**config.mk**
```make
export PLATFORM = ihp-sg13g2
export DESIGN_NAME = rvfi_step_scheduler
export DESIGN_NICKNAME = d
export VERILOG_FILES = /design/src/rtl/rvfi_step_scheduler.sv
export SDC_FILE = /design/constraint.sdc
export NUM_CORES = 2
export LEC_CHECK = 0
export ABC_AREA = 1
export ABC_CLOCK_PERIOD_IN_PS = 3150
export BUFFER_PORTS_ARGS = -buffer_cell sg13g2_buf_2
export CAP_MARGIN = 10
export CORE_ASPECT_RATIO = 1.25
export CORE_MARGIN = 22
export CORE_UTILIZATION = 35
export DETAILED_ROUTE_END_ITERATION = 16
export PLACE_DENSITY = 0.61
export SETUP_SLACK_MARGIN = 0.2
export SLEW_MARGIN = 15
export SYNTH_ARGS = -nofsm -noshare
export SYNTH_HDL_FRONTEND = slang
export SYNTH_SLANG_ARGS = --single-unit
```
**constraint.sdc**
```tcl
create_clock -name clk_i -period 3.15 [get_ports clk_i]
set_clock_uncertainty 0.1 [all_clocks]
set_input_delay 0 -clock clk_i [delete_from_list [all_inputs] [get_ports clk_i]]
set_output_delay 0 -clock clk_i [all_outputs]
set_load 0.03 [all_outputs]
```
**src/rtl/rvfi_step_scheduler.sv**
```systemverilog
// Orders RVFI retirements into a single step-request stream for the reference model,
// pushing a mip update ahead of the first instruction of each interrupt handler.
module rvfi_step_scheduler #(
  parameter int unsigned NRET  = 2,
  parameter int unsigned XLEN  = 32,
  parameter int unsigned DEPTH = 8
) (
  input  logic                       clk_i,
  input  logic                       rst_i,
  input  logic [NRET-1:0]            rvfi_valid_i,
  input  logic [NRET*64-1:0]         rvfi_order_i,
  input  logic [NRET*XLEN-1:0]       rvfi_pc_i,
  input  logic [NRET-1:0]            rvfi_intr_i,
  input  logic [31:0]                irq_i,
  output logic                       step_valid_o,
  input  logic                       step_ready_i,
  output logic [63:0]                step_order_o,
  output logic [XLEN-1:0]            step_pc_o,
  output logic                       mip_valid_o,
  input  logic                       mip_ready_i,
  output logic [31:0]                mip_o,
  output logic [$clog2(DEPTH+1)-1:0] fifo_count_o,
  output logic                       overflow_o,
  output logic                       order_err_o
);

  localparam int unsigned PTR_W = (DEPTH > 1) ? $clog2(DEPTH) : 1;
  localparam int unsigned CNT_W = $clog2(DEPTH + 1);

  typedef struct packed {
    logic [63:0]     order;
    logic [XLEN-1:0] pc;
    logic            intr;
    logic [31:0]     irq;
  } entry_t;

  typedef enum logic [1:0] {S_IDLE, S_MIP, S_STEP} state_e;

  entry_t           mem_q [DEPTH];
  logic [PTR_W-1:0] rd_ptr_q, wr_ptr_q;
  logic [CNT_W-1:0] count_q, count_d;
  logic [63:0]      exp_order_q, exp_order_d;
  state_e           state_q;
  logic             step_valid_q, mip_valid_q, overflow_q, order_err_q;
  logic [63:0]      step_order_q;
  logic [XLEN-1:0]  step_pc_q;
  logic [31:0]      mip_q;

  entry_t           lane_entry [NRET];
  logic [CNT_W-1:0] lane_slot  [NRET];
  logic [NRET-1:0]  lane_acc;
  logic [CNT_W-1:0] free_c, n_acc_c;
  logic             drop_c, err_c, pop_c;
  logic             first_vld_c, head_vld_c, next_vld_c;
  entry_t           first_entry_c, head_c, next_c;

  // Pack valid lanes into free slots and run the order-continuity check in lane order.
  always_comb begin
    free_c        = CNT_W'(DEPTH) - count_q;
    n_acc_c       = '0;
    lane_acc      = '0;
    drop_c        = 1'b0;
    err_c         = 1'b0;
    exp_order_d   = exp_order_q;
    first_vld_c   = 1'b0;
    first_entry_c = '0;
    for (int l = 0; l < int'(NRET); l++) begin
      lane_entry[l].order = rvfi_order_i[l*64 +: 64];
      lane_entry[l].pc    = rvfi_pc_i[l*XLEN +: XLEN];
      lane_entry[l].intr  = rvfi_intr_i[l];
      lane_entry[l].irq   = irq_i;
      lane_slot[l]        = n_acc_c;
      if (rvfi_valid_i[l]) begin
        if (n_acc_c < free_c) begin
          lane_acc[l] = 1'b1;
          if (!first_vld_c) begin
            first_vld_c   = 1'b1;
            first_entry_c = lane_entry[l];
          end
          if (lane_entry[l].order != exp_order_d) err_c = 1'b1;
          exp_order_d = lane_entry[l].order + 64'd1;
          n_acc_c     = n_acc_c + CNT_W'(1);
        end else begin
          drop_c = 1'b1;
        end
      end
    end
  end

  // Head views include same-cycle arrivals so an empty FIFO still dispatches next cycle.
  always_comb begin
    pop_c      = (state_q == S_STEP) && step_ready_i;
    count_d    = count_q + n_acc_c - CNT_W'(pop_c);
    head_vld_c = (count_q != '0) || first_vld_c;
    head_c     = (count_q != '0) ? mem_q[rd_ptr_q] : first_entry_c;
    next_vld_c = (count_q > CNT_W'(1)) || first_vld_c;
    next_c     = (count_q > CNT_W'(1)) ? mem_q[rd_ptr_q + PTR_W'(1)] : first_entry_c;
  end

  always_ff @(posedge clk_i) begin
    if (rst_i) begin
      rd_ptr_q     <= '0;
      wr_ptr_q     <= '0;
      count_q      <= '0;
      exp_order_q  <= '0;
      overflow_q   <= 1'b0;
      order_err_q  <= 1'b0;
      state_q      <= S_IDLE;
      step_valid_q <= 1'b0;
      mip_valid_q  <= 1'b0;
      step_order_q <= '0;
      step_pc_q    <= '0;
      mip_q        <= '0;
    end else begin
      for (int l = 0; l < int'(NRET); l++) begin
        if (lane_acc[l]) mem_q[wr_ptr_q + PTR_W'(lane_slot[l])] <= lane_entry[l];
      end
      wr_ptr_q    <= wr_ptr_q + PTR_W'(n_acc_c);
      rd_ptr_q    <= rd_ptr_q + PTR_W'(pop_c);
      count_q     <= count_d;
      exp_order_q <= exp_order_d;
      overflow_q  <= overflow_q | drop_c;
      order_err_q <= order_err_q | err_c;

      case (state_q)
        S_IDLE: begin
          if (head_vld_c) begin
            step_order_q <= head_c.order;
            step_pc_q    <= head_c.pc;
            mip_q        <= head_c.irq;
            if (head_c.intr) begin
              mip_valid_q <= 1'b1;
              state_q     <= S_MIP;
            end else begin
              step_valid_q <= 1'b1;
              state_q      <= S_STEP;
            end
          end
        end
        S_MIP: begin
          if (mip_ready_i) begin
            mip_valid_q  <= 1'b0;
            step_valid_q <= 1'b1;
            state_q      <= S_STEP;
          end
        end
        S_STEP: begin
          if (step_ready_i) begin
            if (next_vld_c) begin
              step_order_q <= next_c.order;
              step_pc_q    <= next_c.pc;
              mip_q        <= next_c.irq;
              if (next_c.intr) begin
                step_valid_q <= 1'b0;
                mip_valid_q  <= 1'b1;
                state_q      <= S_MIP;
              end
            end else begin
              step_valid_q <= 1'b0;
              state_q      <= S_IDLE;
            end
          end
        end
        default: begin
          step_valid_q <= 1'b0;
          mip_valid_q  <= 1'b0;
          state_q      <= S_IDLE;
        end
      endcase
    end
  end

  assign step_valid_o = step_valid_q;
  assign step_order_o = step_order_q;
  assign step_pc_o    = step_pc_q;
  assign mip_valid_o  = mip_valid_q;
  assign mip_o        = mip_q;
  assign fifo_count_o = count_q;
  assign overflow_o   = overflow_q;
  assign order_err_o  = order_err_q;

endmodule

```
### After elaboration in Yosys (flattened, before gate mapping)

Memories as Yosys holds them, arrays and structs flattened. A register that Yosys moved wholly into a read port is not among the register bits.
Cells that the tools add are included.

* register bits after elaboration: 208
* memory bits (writable): 1032
* output and inout bits: 136
* logic and storage cells: 121
* memories kept: 1

* add/sub/neg operators: 10
* magnitude comparators: 3
* eq/ne operators: 12
* muxes and demuxes: 71
* bitwise operators: 2
* reductions and logical operators: 10

Memory list
* mem_q: depth 8, width 129, rd ports 2, clocked after Yosys merged registers in 1, wr ports 2, line 39 `entry_t mem_q [DEPTH];`

Operator list (count)
* $mux W129: 7
* $mux W64: 7
* $mux W32: 6
* $add A64 B1 Y64 const B: 2
* $ne A64 B64 Y1: 2
* $pmux W32 S2: 2
* $pmux W64 S2: 1
* $mux W1: 36
* $ne A2 B2 Y1 const B: 7
* $mux W2: 6
* $mux W4: 2
* $reduce_and A4 Y1: 2
* $add A3 B3 Y3: 2
* $pmux W1 S3: 2
* $pmux W2 S3: 1
* $reduce_and A6 Y1: 1
* $reduce_and A5 Y1: 1
* $add A4 B1 Y4 const B: 1
* $add A4 B4 Y4: 1
* $gt A4 B1 Y1 const B: 1
* $lt A1 B4 Y1 const A: 1
* $lt A4 B4 Y1: 1
* $reduce_bool A4 Y1: 1
* $sub A4 B1 Y4: 1
* other kinds (12): 14

### Longest topological paths before layout

* depth after elaboration: 12
* mapped depth: 30

### Worst setup path before layout

No wires, ideal clock.

* path type: in2reg
* start: in rvfi_order_i[64]
* end: reg exp_order_q[59]
* library setup time: 0.117 ns
* data arrival time: 2.513 ns
* data required time: 2.933 ns
* slack: 0.420 ns
* cell stages on the path: 27
* path through: buf_8 -> nand3_1 -> buf_4 -> nor3_2 -> nand4_1 -> buf_4 -> nor3_2 -> nand4_1 -> buf_4 -> nor3_2 -> nand4_1 -> buf_4 -> nor3_2 -> nand4_1 -> buf_4 -> nor3_2 -> nand4_1 -> buf_4 -> nor3_2 -> nand4_1 -> buf_2 -> nor3_2 -> buf_8 -> nand2_2 -> a21oi_1 -> o21ai_1 -> nand2_1

* word-level cells in the longest chain between the ends: 3

Ends and longest elaborated chain
* from (decl): line 11 `input logic [NRET*64-1:0] rvfi_order_i,`
* $add A64 B1 Y64: line 81 `exp_order_d = lane_entry[l].order + 64'd1;`
* $mux W64: line 74 `if (n_acc_c < free_c) begin`
* $mux W64: line 73 `if (rvfi_valid_i[l]) begin`
* to (signal assigned): line 121 `exp_order_q <= exp_order_d;`
* to (decl): line 42 `logic [63:0] exp_order_q, exp_order_d;`

No other way between the ends.
A chain may end at the register's enable or synchronous reset.

### Worst setup path in the final report

* start: reg count_q[3], in the netlist fifo_count_o[3]
* end: reg exp_order_q[5]

* word-level cells in the longest chain between the ends: 7
* elaborated cells on any way between the ends: 9
* those cells by class: add/sub: 1; order compare: 2; mux: 6

Ends and longest elaborated chain
* from (decl): line 41 `logic [CNT_W-1:0] count_q, count_d;`
* from (signal assigned): line 120 `count_q <= count_d;`
* $sub A4 B4 Y4 (*): line 59 `free_c = CNT_W'(DEPTH) - count_q;`
* $lt A1 B4 Y1: line 74
* $mux W1: line 74
* $mux W1: line 73
* $lt A4 B4 Y1: line 74
* $mux W64: line 74
* $mux W64 (*): line 73

Every way passes the cells marked *; elsewhere a longest branch is shown, timed or not.

==> metrics.cfg <==
[status]
status = finished with violations
violations = max-fanout violations, negative setup slack

[cells_and_area]
drive_gt1_share_pct = 9.08
fin_nets = 12300
finish.utilization_pct = 44.9
area_growth_pct = 27.6
final_area_mm2 = 0.167
layout.cells.non_filler = 12100

[setup_path]
cp_slowest_cell = dfrbpq_2
cpMostUsedCell = buf_1
path_class = reg2reg
crit_buf_inv = 36
cpPeakStageDelay_ns = 0.19
start_kind = flop
crit_family = buffers and inverters
path_max_fanout = 6
cp-end-kind = flop
cp.arrival_ns = 3.56
worstPathRequired_ns = 3.37

[place]
gp_congestion = 0.537
placed_cells_incl_taps = 11300
dp_hpwl_um = 346000
io_buffer_count = 367
placement.cell_area_mm2 = 0.150
place_ws_ns = -0.0801

[clocking]
clock-sinks = 1240
clockBufferDepth = 4
htreeDepth = 5
cts_tree = built
clk_pin_slew_ns = 0.03
cts_made_buffers = 205
cts_root_buffer = buf_16
clk_latency_ns = 0.45

[synth]
syn_inst = 9245
synth_cell_type_count = 32
synth_top_area_share_pct = 46.4
ys_dominant_reg_cell = dfrbpq_1
synth_top_area_cell = dfrbpq_1
synth_warnings = 1
synth_seq_cells = 1240
syn_area_mm2 = 0.131
synth_most_common_cell = a22oi_1
postSynthAreaPerCell_um2 = 14.2
yosys-top-cells-count = a22oi_1, o21ai_1, dfrbpq_1
seq_area_frac_synth_pct = 46.4
synth_area_leaders = dfrbpq_1, a22oi_1, o21ai_1

[die]
core_mm2 = 0.372
ios = 368
num_rows = 180
start_util_pct = 35.2
dieArea_mm2 = 0.430
n_tap_cell = 0
die_w_um = 591
dieHeight_um = 728

[sta]
setup_viol = 2
worstMarginPinSlew_ns = 0.795
rsz0062_at_grt = yes
period_share_pct = 106
finalHoldViolations = 0
fin_crit_ns = 3.33
setup_ws_ns = -0.185
drv_fanout = 1
relSlewSlack_pct = 68.3
timing.hold.ws_ns = 0.116
fin_setup_tns_ns = -0.193
slew_viol_final = 0
max_freq_ghz = 0.300

[drt]
num_vias = 81000
wl_metal2_um = 209000
wl_metal3_um = 197000
wl_per_cell_um = 37.4
wl_metal4_um = 43300
drt-pass1-iter-count = 5
drc = 0
top_layer = Metal5
wirelength_um = 451000
first_iter_violations = 7386
antenna_left = 0
viasPerCell = 6.71

[pwr]
leakagePower_nw = 13800
totalPowerFinal_mw = 67.3
vdd_drop_max_mv = 17.8
p_per_area_mw_per_mm2 = 403

[run]
drv_cap = 0

[global_routing]
grt_first_pass_wirelength_um = 641000
antenna_found_initial = 9
overflow = 0
grt_pass1_vias = 77600
grt_use_total_pct = 13.0
grt_max_degree = 17

[hold_path]
hold_path.class = in2reg

==> worst min-delay path, stage by stage <==
cell and delay (ns):
dlygate4sd3_1 0.41, buf_2 0.13, nand2_1 0.05, o21ai_1 0.04
==> layout by cell type (no fill, tap or decap), drive strengths merged <==
cell	instances
a21o	18
a21oi	517
a221oi	237
a22oi	1398
and2	60
and3	48
antennanp	2
buf	2250
dfrbpq	1240
dlygate4sd1	1
dlygate4sd2	5
dlygate4sd3	397
inv	1140
mux2	49
nand2	796
nand2b	29
nand3	468
nand3b	6
nand4	119
nor2	458
nor2b	46
nor3	92
nor4	37
o21ai	1290
or2	3
tiehi	1240
xnor2	112
xor2	5
==> power by group <==
group | switching (mW) | internal (mW) | total, mW
logic | 11.3 | 7.02 | 18.3
clock network | 5.25 | 9.71 | 15.0
registers | 3.35 | 30.6 | 33.9
==> routing by layer <==
metal   up-vias  track usage (%)
Metal1    37800                -
Metal4      186             1.75
Metal3     5103             20.5
Metal2    37900             30.7
Metal5        -           0.0956
==> state kept, by name, summed over array words and instances, names as in the netlist <==
name	count
wr_ptr_q	3
order_err_o	1
step_order_o	64
mem_q	1032
overflow_o	1
fifo_count_o	4
rd_ptr_q	3
mip_valid_o	1
step_pc_o	32
exp_order_q	64
state_q	2
mip_o	32
step_valid_o	1
==> final cells by class <==
type / instances / area [µm²]
antenna: 2 / 10.9
sequential: 1240 / 60700
inverter: 1138 / 6210
clock buffer: 210 / 9530
timing repair buffer: 2443 / 25400
tie: 1240 / 9000
clock inverter: 2 / 10.9
fill: 22700 / 205000
multi-input combinational: 5788 / 56000
==> cells by family after synthesis <==
kind of cell              after synthesis  share of synthesized area, %
DFF                                  1240                          46.4
xor gates and xnor gates              117                          1.30
buffers and inverters                2216                          10.9
AOI/OAI and AO/OA                    3460                          26.9
and+or+nand+nor                      2162                          13.8
other                                   1                       0.00555
muxes                                  49                         0.680
==> what timing repair did <==
item | CTS | global route
cloned | 0 | 0
gates resized for setup | 23 | 73
endpoints found under the hold margin | 1211 | 1
pin swaps | 6 | 40
hold buffers | 422 | 1
setup endpoints to repair | 10 | 75
setup buffers | 33 | 66
==> final timing paths <==
path | startpoint | to | slack [ns] | cells past startpoint
worst min-delay path | irq_i[23] | mem_q[4][23]$_DFFE_PP_ | 0.12 | 4
worst max-delay path | fifo_count_o[3]$_SDFF_PP0_ | exp_order_q[5]$_SDFF_PP0_ | -0.18 | 42
worst min register to register | mem_q[6][40]$_DFFE_PP_ | mem_q[6][40]$_DFFE_PP_ | 0.21 | 2
worst max register to register | fifo_count_o[3]$_SDFF_PP0_ | exp_order_q[5]$_SDFF_PP0_ | -0.18 | 42
Power figures use the tool's default switching activity.
